This run uses the IHP SG13G2 PDK with a modified .lib file. The gates' delay, capacitance and power values were changed, so the results differ from those of the original IHP SG13G2. The other PDK files (.lef, .gds, wire RC) are unchanged.

$ cat src/rtl/bounce_generator_if.sv
// Handshake and output bundle between a bounce_generator and whoever drives it.
interface bounce_generator_if;
    logic start;
    logic target_level;
    logic btn_output;
    logic busy;
    logic done;

    modport master (
        output start,
        output target_level,
        input  btn_output,
        input  busy,
        input  done
    );

    modport slave (
        input  start,
        input  target_level,
        output btn_output,
        output busy,
        output done
    );
endinterface

$ cat src/rtl/bounce_generator.sv
// Contact-bounce emulator: moves btn_output to a requested level through a
// pseudo-random burst, then holds the level clean for a settle window.
//
// state     | meaning
// ----------+----------------------------------------------------------
// ST_IDLE   | level held, waiting for start
// ST_BOUNCE | btn_output follows LFSR bit 0, counting down the burst
// ST_SETTLE | btn_output = tgt_q, counting down the clean hold window
module bounce_generator #(
    parameter int unsigned BOUNCE_CYCLES = 64,
    parameter int unsigned SETTLE_CYCLES = 2048,
    parameter logic [15:0] LFSR_SEED     = 16'hACE1
) (
    input  logic               clk,
    input  logic               reset,
    bounce_generator_if.slave  bus
);

    localparam int unsigned CNT_MAX = (BOUNCE_CYCLES > SETTLE_CYCLES) ? BOUNCE_CYCLES : SETTLE_CYCLES;
    localparam int unsigned CNT_W   = $clog2(CNT_MAX + 1);
    localparam logic [15:0] SEED    = (LFSR_SEED == 16'h0000) ? 16'h0001 : LFSR_SEED;

    // Counters hold "edges remaining after this one", so each phase lasts
    // exactly its parameter in cycles.
    localparam logic [CNT_W-1:0] BOUNCE_LOAD = CNT_W'(BOUNCE_CYCLES - 1);
    localparam logic [CNT_W-1:0] SETTLE_LOAD = CNT_W'(SETTLE_CYCLES - 1);

    typedef enum logic [1:0] {
        ST_IDLE,
        ST_BOUNCE,
        ST_SETTLE
    } state_t;

    state_t           state_q;
    logic [15:0]      lfsr_q;
    logic [15:0]      lfsr_d;
    logic [CNT_W-1:0] cnt_q;
    logic             tgt_q;
    logic             btn_q;
    logic             busy_q;
    logic             done_q;

    // Galois right-shift LFSR step, taps 16'hB400.
    always_comb begin
        lfsr_d = {1'b0, lfsr_q[15:1]} ^ (lfsr_q[0] ? 16'hB400 : 16'h0000);
    end

    // Sequencer: state, counter, LFSR and all registered outputs.
    always_ff @(posedge clk) begin
        if (reset) begin
            state_q <= ST_IDLE;
            lfsr_q  <= SEED;
            cnt_q   <= '0;
            tgt_q   <= 1'b0;
            btn_q   <= 1'b0;
            busy_q  <= 1'b0;
            done_q  <= 1'b0;
        end else begin
            done_q <= 1'b0;
            case (state_q)
                ST_IDLE: begin
                    if (bus.start) begin
                        tgt_q  <= bus.target_level;
                        busy_q <= 1'b1;
                        if (bus.target_level != btn_q) begin
                            // First burst value is registered on the accept
                            // edge so the burst fills exactly BOUNCE_CYCLES
                            // output cycles with BOUNCE_CYCLES LFSR steps.
                            lfsr_q  <= lfsr_d;
                            btn_q   <= lfsr_d[0];
                            cnt_q   <= BOUNCE_LOAD;
                            state_q <= ST_BOUNCE;
                        end else begin
                            cnt_q   <= SETTLE_LOAD;
                            state_q <= ST_SETTLE;
                        end
                    end
                end
                ST_BOUNCE: begin
                    if (cnt_q == '0) begin
                        btn_q   <= tgt_q;
                        cnt_q   <= SETTLE_LOAD;
                        state_q <= ST_SETTLE;
                    end else begin
                        lfsr_q <= lfsr_d;
                        btn_q  <= lfsr_d[0];
                        cnt_q  <= cnt_q - 1'b1;
                    end
                end
                ST_SETTLE: begin
                    if (cnt_q == '0) begin
                        busy_q  <= 1'b0;
                        done_q  <= 1'b1;
                        state_q <= ST_IDLE;
                    end else begin
                        cnt_q <= cnt_q - 1'b1;
                    end
                end
                default: begin
                    state_q <= ST_IDLE;
                end
            endcase
        end
    end

    assign bus.btn_output = btn_q;
    assign bus.busy       = busy_q;
    assign bus.done       = done_q;

endmodule

$ cat src/flat_wrapper.sv
// flat-port wrapper written by rule: the top's interface ports become plain ports
module bounce_generator_flat 
#(
    parameter int unsigned BOUNCE_CYCLES = 64,
    parameter int unsigned SETTLE_CYCLES = 2048,
    parameter logic [15:0] LFSR_SEED     = 16'hACE1
)
  (clk, reset, bus_start, bus_target_level, bus_btn_output, bus_busy, bus_done);
  bounce_generator_if bus_i ();
  input  logic clk;
  input  logic reset;
  input wire logic [$bits(bus_i.start)-1:0] bus_start;
  input wire logic [$bits(bus_i.target_level)-1:0] bus_target_level;
  output wire logic [$bits(bus_i.btn_output)-1:0] bus_btn_output;
  output wire logic [$bits(bus_i.busy)-1:0] bus_busy;
  output wire logic [$bits(bus_i.done)-1:0] bus_done;
  assign bus_i.start = bus_start;
  assign bus_i.target_level = bus_target_level;
  assign bus_btn_output = bus_i.btn_output;
  assign bus_busy = bus_i.busy;
  assign bus_done = bus_i.done;
  bounce_generator #(.BOUNCE_CYCLES(BOUNCE_CYCLES), .SETTLE_CYCLES(SETTLE_CYCLES), .LFSR_SEED(LFSR_SEED)) u_core (.clk(clk), .reset(reset), .bus(bus_i));
endmodule
$ cat config.mk
export PLATFORM = ihp-sg13g2
export DESIGN_NAME = bounce_generator_flat
export DESIGN_NICKNAME = d
export VERILOG_FILES = /design/src/rtl/bounce_generator_if.sv /design/src/rtl/bounce_generator.sv /design/src/flat_wrapper.sv
export SDC_FILE = /design/constraint.sdc
export NUM_CORES = 1
export LEC_CHECK = 0
export BUFFER_PORTS_ARGS = -buffer_cell sg13g2_buf_2
export CAP_MARGIN = 20
export CORE_MARGIN = 20
export CORE_UTILIZATION = 60
export DETAILED_ROUTE_END_ITERATION = 8
export LIB_FILES = /design/modified/sg13g2_stdcell_typ_1p20V_25C.lib
export PLACE_DENSITY_LB_ADDON = 0.25
export SETUP_SLACK_MARGIN = 0.05
export SLEW_MARGIN = 20
export SYNTH_ARGS = -nofsm -noshare
export SYNTH_HDL_FRONTEND = slang
export SYNTH_SLANG_ARGS = --single-unit
$ cat constraint.sdc
create_clock -name clk -period 1.25 [get_ports clk]
set_input_delay 0.125 -clock clk [delete_from_list [all_inputs] [get_ports clk]]
set_output_delay 0.125 -clock clk [all_outputs]
set_load 0.005 [all_outputs]
$ cat ihp-sg13g2_excerpts/config.mk
# From ihp-sg13g2/config.mk (excerpt)
# A value set with ?= is a default, which the design's own settings replace.
export DONT_USE_CELLS += \
sg13g2_lgcp_1 \
sg13g2_sighold \
sg13g2_slgcp_1 \
sg13g2_dfrbp_2
export IO_PLACER_V ?= Metal2
export IO_PLACER_H ?= Metal3
export MIN_ROUTING_LAYER    ?= Metal2
export MAX_ROUTING_LAYER    ?= Metal5
$ cat ihp-sg13g2_excerpts/tech.lef
# From ihp-sg13g2/lef/sg13g2_tech.lef (excerpt)
LAYER Metal2
  TYPE ROUTING ;
  DIRECTION VERTICAL ;
  PITCH 0.48 ;
  WIDTH 0.20 ;
END Metal2
LAYER Metal3
  TYPE ROUTING ;
  DIRECTION HORIZONTAL ;
  PITCH 0.42 ;
  WIDTH 0.20 ;
END Metal3
LAYER Metal4
  TYPE ROUTING ;
  DIRECTION VERTICAL ;
  PITCH 0.48 ;
  WIDTH 0.20 ;
END Metal4
LAYER Metal5
  TYPE ROUTING ;
  DIRECTION HORIZONTAL ;
  PITCH 0.42 ;
  WIDTH 0.20 ;
END Metal5
# From ihp-sg13g2/lef/sg13g2_stdcell.lef (excerpt)
SITE CoreSite
  CLASS CORE ;
  SIZE 0.48 BY 3.78 ;
END CoreSite
$ cat ihp-sg13g2_excerpts/setRC.tcl
# From ihp-sg13g2/setRC.tcl (excerpt)
# Resistance in kohm and capacitance in pF, per um of wire. Final timing uses extracted values instead.
set_layer_rc -layer Metal2 -resistance 2.53519E-03 -capacitance 1.69121E-04
set_layer_rc -layer Metal3 -resistance 1.54329E-03 -capacitance 1.82832E-04
set_layer_rc -layer Metal4 -resistance 6.31424E-04 -capacitance 1.66454E-04
set_layer_rc -layer Metal5 -resistance 6.84051E-04 -capacitance 8.57431E-05
set_wire_rc -signal -resistance 2.07259E-03 -capacitance 1.73072E-04
set_wire_rc -clock -resistance 2.48603E-03 -capacitance 1.44812E-04
$ cat ihp-sg13g2_excerpts/modified/cells.lib
/* Modified .lib (not the original IHP SG13G2 values) */
/* Excerpt of the modified library that the flow read. It holds, for a selection of cell families,
   the type with the most instances after synthesis of run 1. It also covers part of the worst setup
   path after synthesis of run 1. Some of that path's arcs have their delay table, with only the
   index points near the path's slews and loads. Of an arc's conditions, only those that set its
   delay on the path are kept. Further tables are examples, with their first few index points only.
   Other cells, attributes and tables are omitted. */
/* /design/modified/sg13g2_stdcell_typ_1p20V_25C.lib (modified) */
library (sg13g2_stdcell_typ_1p20V_25C) {
  delay_model : table_lookup;
  capacitive_load_unit (1,pf);
  leakage_power_unit : "1pW";
  time_unit : "1ns";
  voltage_unit : "1V";
  nom_voltage : 1.2;
  power_lut_template (POWER_7x7ds1) {
    variable_1 : input_transition_time;
    variable_2 : total_output_net_capacitance;
  }
  lu_table_template (TIMING_DELAY_7x7ds1) {
    variable_1 : input_net_transition;
    variable_2 : total_output_net_capacitance;
  }
  power_lut_template (passive_POWER_7x1ds1) {
    variable_1 : input_transition_time;
  }
  cell (sg13g2_a21o_1) {
    area : 12.7008;
    pin (X) {
      direction : "output";
      function : "((A1*A2)+B1)";
      timing () {
        related_pin : "A2";
        timing_sense : positive_unate;
        timing_type : combinational;
        when : "!B1";
        cell_fall (TIMING_DELAY_7x7ds1) {
          index_1 ("0.0966, 0.174");
          index_2 ("0.001, 0.0234");
          values ( \
            "0.14103, 0.210728", \
            "0.164302, 0.235472" \
          );
        }
      }
    }
    pin (A1) {
      direction : "input";
      capacitance : 0.00271758;
    }
    pin (A2) {
      direction : "input";
      capacitance : 0.00280734;
    }
    pin (B1) {
      direction : "input";
      capacitance : 0.00263163;
    }
  }
  cell (sg13g2_a21oi_1) {
    area : 9.072;
    cell_leakage_power : 117.911;
    pin (Y) {
      direction : "output";
      function : "!((A1*A2)+B1)";
      internal_power () {
        related_pin : "B1";
        rise_power (POWER_7x7ds1) {
          index_1 ("0.0186, 0.0966");
          index_2 ("0.001, 0.0234, 0.039");
          values ( \
            "0.00145515, 0.00174549, 0.00171871", \
            "0.00141658, 0.00158401, 0.00161517" \
          );
        }
      }
    }
    pin (A1) {
      direction : "input";
      capacitance : 0.00301392;
    }
    pin (A2) {
      direction : "input";
      capacitance : 0.00304949;
    }
    pin (B1) {
      direction : "input";
      capacitance : 0.00287829;
    }
  }
  cell (sg13g2_and2_1) {
    area : 9.072;
    cell_leakage_power : 130.73;
    pin (X) {
      direction : "output";
      function : "(A*B)";
      timing () {
        related_pin : "A";
        timing_sense : positive_unate;
        timing_type : combinational;
        cell_rise (TIMING_DELAY_7x7ds1) {
          index_1 ("0.0186, 0.0966");
          index_2 ("0.001, 0.0234, 0.039");
          values ( \
            "0.0477342, 0.097259, 0.128725", \
            "0.0709108, 0.121136, 0.152548" \
          );
        }
      }
    }
    pin (A) {
      direction : "input";
      capacitance : 0.00302565;
    }
    pin (B) {
      direction : "input";
      capacitance : 0.00301798;
    }
  }
  cell (sg13g2_buf_1) {
    area : 7.2576;
    cell_leakage_power : 78.3251;
    pin (X) {
      direction : "output";
      function : "A";
    }
    pin (A) {
      direction : "input";
      capacitance : 0.00187861;
    }
  }
  cell (sg13g2_buf_4) {
    area : 14.5152;
    pin (X) {
      direction : "output";
      function : "A";
      timing () {
        related_pin : "A";
        timing_sense : positive_unate;
        timing_type : combinational;
        cell_fall (TIMING_DELAY_7x7ds1) {
          index_1 ("0.0186, 0.0966, 0.174");
          index_2 ("0.001, 0.0936, 0.156");
          values ( \
            "0.0549512, 0.111448, 0.142612", \
            "0.0878637, 0.145248, 0.17655", \
            "0.109582, 0.168802, 0.200076" \
          );
        }
      }
    }
    pin (A) {
      direction : "input";
      capacitance : 0.00307278;
    }
  }
  cell (sg13g2_dfrbpq_1) {
    area : 48.9888;
    cell_leakage_power : 403.308;
    pin (Q) {
      direction : "output";
      function : "IQ";
      timing () {
        related_pin : "CLK";
        timing_sense : non_unate;
        timing_type : rising_edge;
        cell_fall (TIMING_DELAY_7x7ds1) {
          index_1 ("0.0186, 0.0966");
          index_2 ("0.001, 0.0234");
          values ( \
            "0.145028, 0.196571", \
            "0.18038, 0.232042" \
          );
        }
      }
    }
    pin (CLK) {
      direction : "input";
      capacitance : 0.00332362;
      internal_power () {
        rise_power (passive_POWER_7x1ds1) {
          index_1 ("0.0186, 0.0966, 0.174");
          values ( \
            "0.00607574, 0.00586328, 0.00587779" \
          );
        }
      }
    }
    pin (D) {
      direction : "input";
      capacitance : 0.00170354;
    }
    pin (RESET_B) {
      direction : "input";
      capacitance : 0.00610399;
    }
    ff (IQ,IQN) {
      clear : "RESET_B'";
      clocked_on : "CLK";
      next_state : "D";
    }
  }
  cell (sg13g2_inv_1) {
    area : 5.4432;
    cell_leakage_power : 39.062;
    pin (Y) {
      direction : "output";
      function : "!(A)";
      timing () {
        related_pin : "A";
        timing_sense : negative_unate;
        timing_type : combinational;
        cell_rise (TIMING_DELAY_7x7ds1) {
          index_1 ("0.0186, 0.0966, 0.174");
          index_2 ("0.001, 0.0234, 0.039");
          values ( \
            "0.0160405, 0.0662196, 0.0999469", \
            "0.0310701, 0.0993556, 0.134427", \
            "0.0385783, 0.125603, 0.164765" \
          );
        }
      }
    }
    pin (A) {
      direction : "input";
      capacitance : 0.00237998;
    }
  }
  cell (sg13g2_mux2_1) {
    area : 18.144;
    cell_leakage_power : 231.559;
    pin (X) {
      direction : "output";
      function : "(!S*A0)+(S*A1)";
      timing () {
        related_pin : "A0";
        timing_sense : positive_unate;
        timing_type : combinational;
        cell_rise (TIMING_DELAY_7x7ds1) {
          index_1 ("0.0186, 0.0966");
          index_2 ("0.001, 0.0234, 0.039");
          values ( \
            "0.0800954, 0.151691, 0.196694", \
            "0.1161, 0.188033, 0.233133" \
          );
        }
      }
    }
    pin (A0) {
      direction : "input";
      capacitance : 0.00283616;
    }
    pin (A1) {
      direction : "input";
      capacitance : 0.0029423;
    }
    pin (S) {
      direction : "input";
      capacitance : 0.00515132;
    }
  }
  cell (sg13g2_nand2_1) {
    area : 7.2576;
    cell_leakage_power : 63.3716;
    pin (Y) {
      direction : "output";
      function : "!(A*B)";
    }
    pin (A) {
      direction : "input";
      capacitance : 0.00300137;
    }
    pin (B) {
      direction : "input";
      capacitance : 0.00309724;
    }
  }
  cell (sg13g2_nand3_1) {
    area : 9.072;
    pin (Y) {
      direction : "output";
      function : "!(A*B*C)";
      timing () {
        related_pin : "B";
        timing_sense : negative_unate;
        timing_type : combinational;
        cell_fall (TIMING_DELAY_7x7ds1) {
          index_1 ("0.174, 0.3294");
          index_2 ("0.001, 0.0234, 0.039");
          values ( \
            "0.0771495, 0.203689, 0.27977", \
            "0.0956336, 0.246822, 0.32881" \
          );
        }
      }
    }
    pin (A) {
      direction : "input";
      capacitance : 0.00299496;
    }
    pin (B) {
      direction : "input";
      capacitance : 0.00312987;
    }
    pin (C) {
      direction : "input";
      capacitance : 0.00309834;
    }
  }
  cell (sg13g2_nor2_1) {
    area : 7.2576;
    cell_leakage_power : 53.9003;
    pin (Y) {
      direction : "output";
      function : "!(A+B)";
      internal_power () {
        related_pin : "B";
        rise_power (POWER_7x7ds1) {
          index_1 ("0.0186, 0.0966");
          index_2 ("0.001, 0.0234");
          values ( \
            "0.00201821, 0.00239569", \
            "0.00194284, 0.00216684" \
          );
        }
      }
    }
    pin (A) {
      direction : "input";
      capacitance : 0.00279743;
    }
    pin (B) {
      direction : "input";
      capacitance : 0.00268554;
    }
  }
  cell (sg13g2_nor4_2) {
    area : 21.7728;
    pin (Y) {
      direction : "output";
      function : "!(A+B+C+D)";
      timing () {
        related_pin : "A";
        timing_sense : negative_unate;
        timing_type : combinational;
        cell_rise (TIMING_DELAY_7x7ds1) {
          index_1 ("0.0186, 0.0966");
          index_2 ("0.001, 0.0468");
          values ( \
            "0.121212, 0.420864", \
            "0.148959, 0.449211" \
          );
        }
      }
    }
    pin (A) {
      direction : "input";
      capacitance : 0.00529817;
    }
    pin (B) {
      direction : "input";
      capacitance : 0.00525979;
    }
    pin (C) {
      direction : "input";
      capacitance : 0.0052183;
    }
    pin (D) {
      direction : "input";
      capacitance : 0.00509125;
    }
  }
  cell (sg13g2_o21ai_1) {
    area : 9.072;
    cell_leakage_power : 126.64;
    pin (Y) {
      direction : "output";
      function : "!((A1+A2)*B1)";
      timing () {
        related_pin : "B1";
        timing_sense : negative_unate;
        timing_type : combinational;
        when : "(!A1 * A2)";
        cell_rise (TIMING_DELAY_7x7ds1) {
          index_1 ("0.0186, 0.0966");
          index_2 ("0.001, 0.0234, 0.039");
          values ( \
            "0.0207069, 0.0820518, 0.123359", \
            "0.0394937, 0.116332, 0.158538" \
          );
        }
      }
    }
    pin (A1) {
      direction : "input";
      capacitance : 0.00316926;
    }
    pin (A2) {
      direction : "input";
      capacitance : 0.00314016;
    }
    pin (B1) {
      direction : "input";
      capacitance : 0.00301705;
    }
  }
  cell (sg13g2_or2_1) {
    area : 9.072;
    cell_leakage_power : 108.001;
    pin (X) {
      direction : "output";
      function : "(A+B)";
      timing () {
        related_pin : "A";
        timing_sense : positive_unate;
        timing_type : combinational;
        cell_rise (TIMING_DELAY_7x7ds1) {
          index_1 ("0.0186, 0.0966");
          index_2 ("0.001, 0.0234");
          values ( \
            "0.0394567, 0.0856387", \
            "0.0654713, 0.11202" \
          );
        }
      }
    }
    pin (A) {
      direction : "input";
      capacitance : 0.00229594;
    }
    pin (B) {
      direction : "input";
      capacitance : 0.00213632;
    }
  }
  cell (sg13g2_tiehi) {
    area : 7.2576;
    cell_leakage_power : 33.0977;
    pin (L_HI) {
      direction : "output";
      function : "1";
    }
  }
  cell (sg13g2_xor2_1) {
    area : 14.5152;
    cell_leakage_power : 168.183;
    pin (X) {
      direction : "output";
      function : "(A^B)";
      timing () {
        related_pin : "A";
        timing_sense : non_unate;
        timing_type : combinational;
        cell_rise (TIMING_DELAY_7x7ds1) {
          index_1 ("0.0186, 0.0966, 0.174");
          index_2 ("0.001, 0.0234");
          values ( \
            "0.0428701, 0.139187", \
            "0.0637579, 0.16335", \
            "0.0765405, 0.18369" \
          );
        }
      }
    }
    pin (A) {
      direction : "input";
      capacitance : 0.00568782;
    }
    pin (B) {
      direction : "input";
      capacitance : 0.00508425;
    }
  }
}
Results with the modified .lib:
### Word level (Yosys, flattened, before mapping)

Cells that the tools add are included.

| operators by class | value |
|---|---|
| multipliers | 0 |
| reduce and logical (&&, ||, !) cells | 12 |
| div/mod/pow operators | 0 |
| shift operators | 0 |
| bitwise gates (word level) | 2 |
| add/sub/neg operators | 1 |
| muxes and demuxes | 23 |
| $lt $le $gt $ge | 0 |
| equality and inequality tests | 9 |

Operators by type and width:

| operator | count |
|---|---|
| $mux W16 | 4 |
| $mux W12 | 3 |
| $pmux W12 S3 | 1 |
| $pmux W16 S2 | 1 |
| $xor A15 B16 Y16 | 1 |
| $logic_not A12 Y1 | 1 |
| $reduce_and A3 Y1 | 4 |
| $sub A12 B1 Y12 const B | 1 |
| $mux W11 | 1 |
| $mux W2 | 4 |
| $mux W1 | 6 |
| $ne A2 B1 Y1 const B | 3 |
| $ne A2 B2 Y1 const B | 3 |
| $pmux W2 S3 | 1 |
| $pmux W1 S2 | 2 |
| $reduce_and A4 Y1 | 1 |
| $reduce_bool A2 Y1 | 2 |
| $reduce_bool A3 Y1 | 1 |
| $eq A2 B1 Y1 const B | 1 |
| $eq A2 B2 Y1 const B | 1 |
| $logic_not A2 Y1 | 1 |
| $reduce_and A2 Y1 | 1 |
| $reduce_or A2 Y1 | 1 |
| $ne A1 B1 Y1 | 1 |
| $not A1 Y1 | 1 |

| storage, ports and cells | value |
|---|---|
| latch bits | 0 |
| memory bits (read-only) | 0 |
| output and inout bits | 3 |
| bits in registers | 34 |
| memories | 0 |
| memory bits (writable) | 0 |
| input port bits | 4 |
| logic and storage cells | 54 |

### Logic depth before layout (Yosys ltp)

Gate-level depths: netlist of run 1.

| depth | value |
|---|---|
| word-level depth | 5 |
| depth in mapped cells | 7 |
| mapped depth without buffers | 5 |

### Worst setup path before layout of run 1

OpenSTA, ideal clock, no wires.

| timing | value |
|---|---|
| kind | reg-to-reg |
| from | register u_core.cnt_q[2] |
| to | register u_core.cnt_q[6] |
| data arrival time | 0.985 ns |
| cell stages (with the launch flop) | 7 |
| setup time | 0.117 ns |
| setup slack | 0.148 ns |
| buffers on the path | 1 |
| cells stage by stage | dfrbpq_1 > nor4_2 > nand3_1 > a21o_1 > buf_4 > a21o_1 > o21ai_1 |

| on the way | value |
|---|---|
| longest elaborated chain between the ends | 3 |

RTL lines:

| element | RTL line | RTL |
|---|---|---|
| start, declared | bounce_generator.sv:37 | `logic [CNT_W-1:0] cnt_q;` |
| start signal, assigned | bounce_generator.sv:87 | `cnt_q <= cnt_q - 1'b1;` |
| start signal, assigned | bounce_generator.sv:96 | `cnt_q <= cnt_q - 1'b1;` |
| $sub A12 B1 Y12 or $logic_not A12 Y1 (tied branches) | -- |  |
| $mux W12 (tied with other cells) | bounce_generator.sv:91 | `if (cnt_q == '0) begin` |
| $pmux W12 S3 or $reduce_and A3 Y1 (tied branches) | -- |  |

Several ways; a longest one is shown, not always the timed one. The select of a mux whose other input is x is not followed.
A chain may end at the register's enable or synchronous reset.

### Worst setup path after layout of run 1

| timing | value |
|---|---|
| from | register u_core.cnt_q[2] |
| to | register u_core.lfsr_q[7] |

| on the way | value |
|---|---|
| longest elaborated chain between the ends | 3 |

RTL lines:

| element | RTL line | RTL |
|---|---|---|
| $logic_not A12 Y1 | bounce_generator.sv:80 | `if (cnt_q == '0) begin` |
| $ne A2 B2 Y1 (no source line) | -- |  |
| $reduce_and A4 Y1 (no source line) | -- |  |
| end signal, assigned | bounce_generator.sv:69 | `lfsr_q <= lfsr_d;` |
| end signal, assigned | bounce_generator.sv:85 | `lfsr_q <= lfsr_d;` |
| end, declared | bounce_generator.sv:35 | `logic [15:0] lfsr_q;` |

Every way passes these cells.

### Use of the excerpt's cells after synthesis of run 1

Instances and area:

| library cell | count | total area (um^2) |
|---|---|---|
| dfrbpq_1 | 34 | 1665.6 |
| a21oi_1 | 31 | 281.2 |
| nor2_1 | 21 | 152.4 |
| o21ai_1 | 14 | 127.0 |
| nand2_1 | 12 | 87.1 |
| buf_1 | 10 | 72.6 |
| inv_1 | 8 | 43.5 |
| xor2_1 | 4 | 58.1 |
| and2_1 | 4 | 36.3 |
| or2_1 | 4 | 36.3 |
| nor4_2 | 2 | 43.5 |
| a21o_1 | 2 | 25.4 |
| nand3_1 | 2 | 18.1 |
| mux2_1 | 1 | 18.1 |
| buf_4 | 1 | 14.5 |
| tiehi | 1 | 7.3 |
| types not in the excerpt (10) | 48 | 491.7 |
| all cells | 199 | 3178.8 |

### Cell delays on the worst setup path before layout of run 1

OpenSTA, ideal clock, no wires.

| launch | value |
|---|---|
| kind | reg-to-reg |
| clock arrival at the launching flip-flop | 0.0000 ns |

Arcs:

| library cell | timing arc | edges | input slew (ns) | output load (pF) | arc delay (ns) | output arrival (ns) |
|---|---|---|---|---|---|---|
| dfrbpq_1 | CLK -> Q | rise -> fall | 0.0000 | 0.0191 | 0.1783 | 0.1783 |
| nor4_2 | A -> Y | fall -> rise | 0.0625 | 0.0126 | 0.2126 | 0.3909 |
| nand3_1 | B -> Y | rise -> fall | 0.1831 | 0.0202 | 0.1878 | 0.5787 |
| a21o_1 | A2 -> X | fall -> fall | 0.1622 | 0.0088 | 0.1854 | 0.7641 |
| buf_4 | A -> X | fall -> fall | 0.0491 | 0.0297 | 0.0854 | 0.8495 |
| a21o_1 | A1 -> X | fall -> fall | 0.0335 | 0.0029 | 0.1105 | 0.9600 |
| o21ai_1 | B1 -> Y | fall -> rise | 0.0295 | 0.0017 | 0.0253 | 0.9853 |

| end of the path | value |
|---|---|
| data arrival time | 0.9853 ns |
| data required time | 1.1331 ns |
| setup slack | 0.1478 ns |

Results with the modified .lib:
==> run metrics, run 1 <==
status=finished clean; commonest non-fill, non-tap cell in the layout=tiehi; Avg Cell Area, Syn=16.0 µm²; Max H-tree Level=3; ANT cells=0; hpwl dp=around 3800 µm; Max-Cap Viols=0; Tightest Pin Transition=271 ps; Num CTS Buffers=9; post-synth top area cell=dfrbpq_1; Crit Path Category=register to register; via count=1,674; Period Utilization, post-route=between 90% and 100%; Worst slew margin=89.2%; Hold WS=112 ps; crit start category=register; CTS tree=done; fin. max-slew vios=0; Layout Skew=5.62 ps; leakage power=59.6 nW; CTS Hold Buffers Added=0; Initial Utilization=64.5%; fin nets=275; Die Y=around 110 µm; DR iter-0 viols=118; Min Clock Period, post-route=1180 ps; overall power=about 2.3 mW; share of cells above drive strength 1=15.3%; RSZ-0062 raised after global routing=true; First-pass DRT Iterations=4; WL Metal2=2930 µm; number of routed nets with antenna violations=0; Via density=6.09; clk sinks=34; Area Overhead vs Synth=22.5%; Root Buffer=buf_4; num rows=18; die width=113 µm; Ys Warns=1; share of the synthesized area in the top cell type=52.4%; top post-synthesis cells by area=dfrbpq_1 52%, a21oi_1 8.8%, nor3_1 5.4%, nor2_1 4.8%, o21ai_1 4.0%; total grt overflow=0; Syn Std Cell Area=3180 µm²; Syn Inst Count=199; Final Wtd Congestion=between 0.4 and 0.5; Seq/Total Area, Yosys=between 50 and 60%; Metal4 Routed Length=slightly below 700 µm; final setup fails=0; DIE AREA=12,700 µm²; post-route DRC violation count=0; CP required=roughly 1300 ps; clock slew at the register clock pins of the worst setup and hold paths=40 ps; io pins=7; overall global routing resource usage=6.54%; Cell variety after synth=26; most frequent cells in the layout=34 x tiehi, 30 x a21oi_1, 30 x dfrbpq_1; largest net degree at the start of global routing=9; Critical Path End Type=register; first-pass GRT wire length=9010 µm; final design utilization=79.0%; top_reg_cell synth=dfrbpq_1; Tap Count=0; vias in the first global route=1,553; Max Clk Rate=between 800 and 900 MHz; Final Hold Fails=0; clk buf depth=2; total negative slack=0 ps; Peak VDD IR=5510 µV; pwr dens=about 600 nW/µm²; Core Box Area=~5000 µm²; crit-path max FO=8; hold crit path type=input pin to register; Synth Register Bits=34; Routed WL=~5700 µm; max-fanout violation count=0; Metal3 routed wirelength=2110 µm; Avg WL per Cell=20.9 µm; PortBufs=6; WP data arrival=approximately 1300 ps; worst skew pair latency=190 ps; initial antenna violation count=0
==> cells in the mapped netlist, drive strengths merged, types with 3 or more instances <==
master / n
dfrbpq: 34
a21oi: 32
nor2: 21
nor3: 20
o21ai: 14
nand2: 12
buf: 11
nand2b: 10
inv: 8
nor4: 8
nor2b: 5
and2: 4
or2: 4
xor2: 4
and4: 3
==> sequential cells by signal (all words and copies together) (netlist names) <==
signal / cells
u_core.tgt_q: 1
u_core.bus.done: 1
u_core.state_q: 2
u_core.lfsr_q: 16
u_core.bus.btn_output: 1
u_core.bus.busy: 1
u_core.cnt_q: 12
==> kinds of logic after synthesis <==
| family | share of synthesized area [%] |
|---|---|
| AOI/OAI and AO/OA | 14.4 |
| xor gates and xnor gates | 2.74 |
| buffers and inverters | 4.11 |
| DFF | 52.4 |
| muxes | 0.571 |
| other | 0.228 |
| and+or+nand+nor | 25.5 |
==> worst max-delay path: stages (launching register included) <==
cell      delay [ps]
dfrbpq_1         210
nor4_2           190
buf_2            110
and4_1           140
nor3_2            80
buf_1            120
buf_1             80
nor2b_1           60
a21oi_1           50
==> path summary, 6_finish.rpt <==
path                                  start                        endpoint  slack [ps]  depth (start not counted)
max            u_core.cnt_q[2]$_SDFFE_PP0P_   u_core.lfsr_q[7]$_SDFFE_PP1P_          70                          8
min                        bus_target_level       u_core.tgt_q$_SDFFE_PP0P_         110                          3
max reg2reg    u_core.cnt_q[2]$_SDFFE_PP0P_   u_core.lfsr_q[7]$_SDFFE_PP1P_          70                          8
min reg2reg  u_core.lfsr_q[15]$_SDFFE_PP1P_  u_core.lfsr_q[14]$_SDFFE_PP0P_         280                          2
==> power breakdown <==
group / internal [mW] / switching, mW
sequential: 0.950 / 0.125
clock: 0.283 / 0.289
combinational: 0.238 / 0.449
total: 1.47 / 0.863
==> area by class of cell <==
type | instances | area (µm²)
multi-input combinational | 145 | 1400
clock buffer | 15 | 218
fill | 192 | 1040
timing repair buffer | 39 | 312
tie | 34 | 247
sequential | 34 | 1670
inverter | 8 | 43.5
==> per-stage QoR <==
step	worst slack (ps)	instance area [µm²]	std cells
finish	73.4	3900	275
global placement	128	3570	251
floorplan	148	3420	232
detailed placement	77.3	3570	251
CTS	59.3	3790	266
global route	14.3	3900	275
==> per-layer routing <==
metal | global-route usage, % | vias up | share of wire [%]
Metal5 | 0 | - | 0.10
Metal4 | 0.771 | 2 | 12
Metal3 | 9.05 | 115 | 37
Metal2 | 17.6 | 730 | 51
Metal1 | - | 827 | -
==> repair_timing <==
action	4_1_cts	5_1_grt
resized for setup	1	11
pin swaps	1	5
endpoints found under the setup margin	3	23
hold endpoints to repair	0	0
setup buffers	0	9
No activity file was read; power rests on OpenSTA's default activity.
==> run 2, diff against run 1 <==
==> constraint.sdc (replaced) <==
create_clock -name clk -period 1.25 [get_ports clk]
set_input_delay 0.1875 -clock clk [delete_from_list [all_inputs] [get_ports clk]]
set_output_delay 0.1875 -clock clk [all_outputs]
set_load 0.005 [all_outputs]
Results with the modified .lib:
==> run 2 against run 1 <==
Against the previous run: worst hold slack better by 72 ps; sequential cell count unchanged; sequential power about the same; total power is 3.0% lower; first-iteration DRC count down 19%; combinational power fell by 8.4%; count of clock-buffer cells in the layout is the same; setup slack gained 30 ps; non-clock buffer count is 8 lower; highest routed layer unchanged.
==> run metrics, run 2 (synthesis results as in run 1) <==
status=finished clean; Avg WL per Cell=18.9 µm; PortBufs=6; Core Box Area=4930 µm²; Critical path origin=u_core.cnt_q[1]$_SDFFE_PP0P_; Critical Path End Type=register; Initial Utilization=around 64%; Crit Path Category=register to register; post-route DRC violation count=0; Hold WS=183 ps; Layout Skew=7.57 ps; die width=113 µm; R2R Path Start=u_core.cnt_q[1]$_SDFFE_PP0P_; crit-path max FO=8; Routed WL=5050 µm; overall global routing resource usage=5.95%; leakage power=61.9 nW; fin. max-slew vios=0; first-pass GRT wire length=8360 µm; number of routed nets with antenna violations=0; crit path cell chain=nor4_2, buf_1, and4_1, nor3_2, buf_2, nand2b_1, a21oi_1; WP data arrival=~1200 ps; initial antenna violation count=0; Area Overhead vs Synth=20.1%; r2r setup slk=100 ps; top layer in use=Metal5; Min Clock Period, post-route=1150 ps; max-fanout violation count=0; DIE AREA=12,700 µm²; Largest Register=u_core.lfsr_q; path depth of the worst reg2reg path=7; via count=1,588; Reg-to-Reg End=u_core.lfsr_q[14]$_SDFFE_PP0P_; clock slew at the register clock pins of the worst setup and hold paths=40 ps; most frequent cells in the layout=34 x dfrbpq_1, 34 x tiehi, 30 x a21oi_1; Die Y=around 110 µm; ANT cells=0; hpwl dp=~3600 µm; Metal3 routed wirelength=2030 µm; Worst slew margin=90.7%; Via density=5.95; Tightest Pin Transition=233 ps; WL Metal2=2710 µm; Max Clk Rate=a little under 900 MHz; final setup fails=0; clk sinks=34; total negative slack=0 ps; final design utilization=between 70% and 80%; clk buf depth=2; DR iter-0 viols=96; hold crit path type=input pin to register; Crit-path slowest cell=nor4_2; # fillers=around 200; Final Wtd Congestion=0.486; total grt overflow=0; overall power=2.26 mW; pwr dens=593 nW/µm²; CP required=1310 ps; biggest regs=u_core.lfsr_q: 16 flops, u_core.cnt_q: 12 flops, u_core.state_q: 2 flops; Peak VDD IR=about 4900 µV; num rows=18; max reg flops=16; Period Utilization, post-route=91.7%; CTS tree=done; share of cells above drive strength 1=13.1%; largest net degree at the start of global routing=9; Max-Cap Viols=0; crit start category=register; First-pass DRT Iterations=4; fin nets=267; Num CTS Buffers=9; Max H-tree Level=3; io pins=7; worst skew pair latency=190 ps; Tap Count=0; Root Buffer=buf_4; Setup crit end=u_core.lfsr_q[14]$_SDFFE_PP0P_; Final Hold Fails=0; slowest cell delay on critical path=between 200 and 250 ps; Metal4 Routed Length=303 µm; vias in the first global route=1,456; RSZ-0062 raised after global routing=true
-- run 2: changes by cell type in the layout (fill, tap and decap cells not counted) --
cell	previous run	this run
dfrbpq_2	4	0
dfrbpq_1	30	34
buf_4	16	15
nor2_1	20	21
nor2_2	1	0
buf_1	26	21
buf_2	12	10
a21o_1	2	1
a21o_2	0	1
-- run 2: worst max-delay path, delay by kind of cell (launching register included) --
family,cells,cell delay (ps)
AO/OA/AOI/OAI,1,100
AND/OR/NAND/NOR,4,490
flip-flops,1,200
buffers and inverters,2,230
-- run 2: how the worst min path moves through the flow --
stage / cells past startpoint / end / start / slack, ps
floorplan: 2 / u_core.cnt_q[11]$_SDFFE_PP0P_ / u_core.cnt_q[11]$_SDFFE_PP0P_ / 240
global placement: 2 / u_core.cnt_q[11]$_SDFFE_PP0P_ / u_core.cnt_q[11]$_SDFFE_PP0P_ / 250
detailed placement: 2 / u_core.cnt_q[11]$_SDFFE_PP0P_ / u_core.cnt_q[11]$_SDFFE_PP0P_ / 260
CTS: 3 / u_core.tgt_q$_SDFFE_PP0P_ / bus_target_level / 180
global route: 3 / u_core.tgt_q$_SDFFE_PP0P_ / bus_target_level / 180
finish: 3 / u_core.tgt_q$_SDFFE_PP0P_ / bus_target_level / 180
-- run 2: cell type report --
type | count | area, µm² | area share (%)
clock buffer | 15 | 218 | 5.70
sequential | 34 | 1670 | 43.6
timing repair buffer | 31 | 243 | 6.37
multi-input combinational | 145 | 1400 | 36.7
tie | 34 | 247 | 6.46
inverter | 8 | 43.5 | 1.14
-- run 2: metal layers --
layer	track usage (%)	vias to the layer above
Metal5	0	-
Metal4	0.347	2
Metal3	8.28	69
Metal2	16.3	709
Metal1	-	808
-- run 2: timing repair --
item / 4_1_cts / 5_1_grt
pin swaps: 1 / 4
endpoints found under the setup margin: 10 / 20
setup buffers: 0 / 3
resized for setup: 1 / 6
hold buffers: 0 / 0
-- run 2: power by group --
part,internal [mW],total (mW),switching [mW]
logic,0.218,0.629,0.411
clock network,0.283,0.567,0.283
registers,0.946,1.07,0.122
-- run 2: metrics by stage --
stage	area, µm²	std cells	setup WS (ps)
finish	3820	267	104
global route	3820	267	25.1
CTS	3780	264	67.4
detailed placement	3550	249	50.0
global placement	3550	249	45.9
floorplan	3420	232	148
==> run 3, diff against run 2 <==
- CTS_BUF_LIST: default -> sg13g2_buf_16
Results with the modified .lib:
==> run 3 against run 2 <==
Against the previous run: sequential cell count unchanged; worst hold slack better by 57 ps; largest cell class unchanged; via count up 1.1%; register-to-register slack about the same; sequential power about the same.
==> run metrics, run 3 (synthesis results as in run 1) <==
WL Metal2=just under 3000 µm; crit-path max FO=8; Avg WL per Cell=approximately 20 µm; biggest regs=u_core.lfsr_q: 16 flops, u_core.cnt_q: 12 flops, u_core.state_q: 2 flops; total negative slack=0 ps; Period Utilization, post-route=91.5%; clk sinks=34; hpwl dp=3610 µm; max reg flops=16; Largest Register=u_core.lfsr_q; Critical path origin=u_core.cnt_q[4]$_SDFFE_PP0P_; Hold Startpoint=bus_target_level; First-pass DRT Iterations=4; Initial Utilization=around 64%; Peak VDD IR=6470 µV; Core Box Area=roughly 4900 µm²; pwr dens=689 nW/µm²; CTS tree=done; Max Clk Rate=875 MHz; Num CTS Buffers=9; fin. max-slew vios=0; Tap Count=0; Final Hold Fails=0; # fillers=166; RSZ-0062 raised after global routing=true; CTS Hold Buffers Added=0; num rows=18; max-fanout violation count=0; vias in the first global route=1,487; first-pass GRT wire length=8800 µm; Metal4 Routed Length=~430 µm; Layout Skew=around 2.4 ps; largest net degree at the start of global routing=9; clk buf depth=2; final setup fails=0; Metal3 routed wirelength=2070 µm; CP required=about 1300 ps; Worst slew margin=about nine tenths; R2R Path Start=u_core.cnt_q[4]$_SDFFE_PP0P_; PortBufs=6; overall global routing resource usage=6.32%; Register Area=1670 µm²; final design utilization=around 80%; hold crit path type=input pin to register; Root Buffer=buf_16; Crit Path Category=register to register; die width=113 µm; Via density=5.97; post-route DRC violation count=0; fin nets=269; total grt overflow=0; Critical Path End Type=register; Area Overhead vs Synth=27.8%; Min Clock Period, post-route=between 1000 and 1500 ps; Die Y=113 µm; Final Wtd Congestion=0.486; commonest non-fill, non-tap cell in the layout=tiehi; io pins=7; top layer in use=Metal5; DR iter-0 viols=90; initial antenna violation count=0; ANT cells=0; Multi-input gate area=1400 µm²; Max-Cap Viols=0; WP data arrival=between 1000 and 1500 ps; worst skew pair latency=between 100 and 150 ps; DIE AREA=roughly 13,000 µm²; share of cells above drive strength 1=11.9%; leakage power=60.9 nW; via count=between 1,500 and 2,000; crit start category=register; Tightest Pin Transition=249 ps; number of routed nets with antenna violations=0; most frequent cells in the layout=34 x tiehi, 33 x dfrbpq_1, 31 x a21oi_1; Max H-tree Level=3; clock slew at the register clock pins of the worst setup and hold paths=around 20 ps; Routed WL=roughly 5400 µm; status=finished clean
==> run 3: per-layer routing <==
layer   vias up  GRT usage, %
Metal1      813             -
Metal2      715          18.1
Metal5        -             0
Metal3       76          8.22
Metal4        2         0.347
==> run 3: cell type report <==
type / instances / area share (%)
clock buffers: 9 / 10.0
inverters: 8 / 1.07
repair buffers: 33 / 6.43
tie cells: 34 / 6.07
flip-flops and latches: 34 / 41.0
multi-input cells: 145 / 34.5
clock inverters: 6 / 0.804
==> run 3: metrics by stage <==
| step | cell area [µm²] | total power, mW | hold WS, ps | instances | worst slack, ps |
|---|---|---|---|---|---|
| finish | 4060 | 2.80 | 241 | 269 | 107 |
| global route | 4060 | 2.97 | 252 | 269 | 31.3 |
| CTS | 3990 | 2.77 | 239 | 264 | 63.0 |
| detailed placement | 3550 | 1.65 | 258 | 249 | 50.0 |
| global placement | 3550 | 1.61 | 255 | 249 | 45.9 |
| floorplan | 3420 | 1.48 | 237 | 232 | 148 |
==> run 3: where the power goes <==
group	internal [mW]	total, mW	switching (mW)
clock	0.690	1.07	0.383
combinational	0.224	0.653	0.429
sequential	0.950	1.07	0.124
==> run 3: path summary, 6_finish.rpt <==
kind	to	slack, ps	cells past startpoint
worst max-delay path	u_core.lfsr_q[14]$_SDFFE_PP0P_	110	7
worst min-delay path	u_core.tgt_q$_SDFFE_PP0P_	240	3
worst max register to register	u_core.lfsr_q[14]$_SDFFE_PP0P_	110	7
worst min register to register	u_core.lfsr_q[1]$_SDFFE_PP0P_	270	2
==> run 3: worst max-delay path, stage by stage (launching register included) <==
cell and delay (ps):
dfrbpq_2 190, nor4_2 200, buf_2 120, and4_1 130, nor3_2 70, buf_2 120, nand2b_1 80, a21oi_1 100
==> run 3: what timing repair did <==
action | in CTS | in global routing
endpoints found under the hold margin | 0 | 0
pin swaps | 1 | 5
setup buffers | 0 | 5
endpoints found under the setup margin | 5 | 21
gates resized for setup | 1 | 9
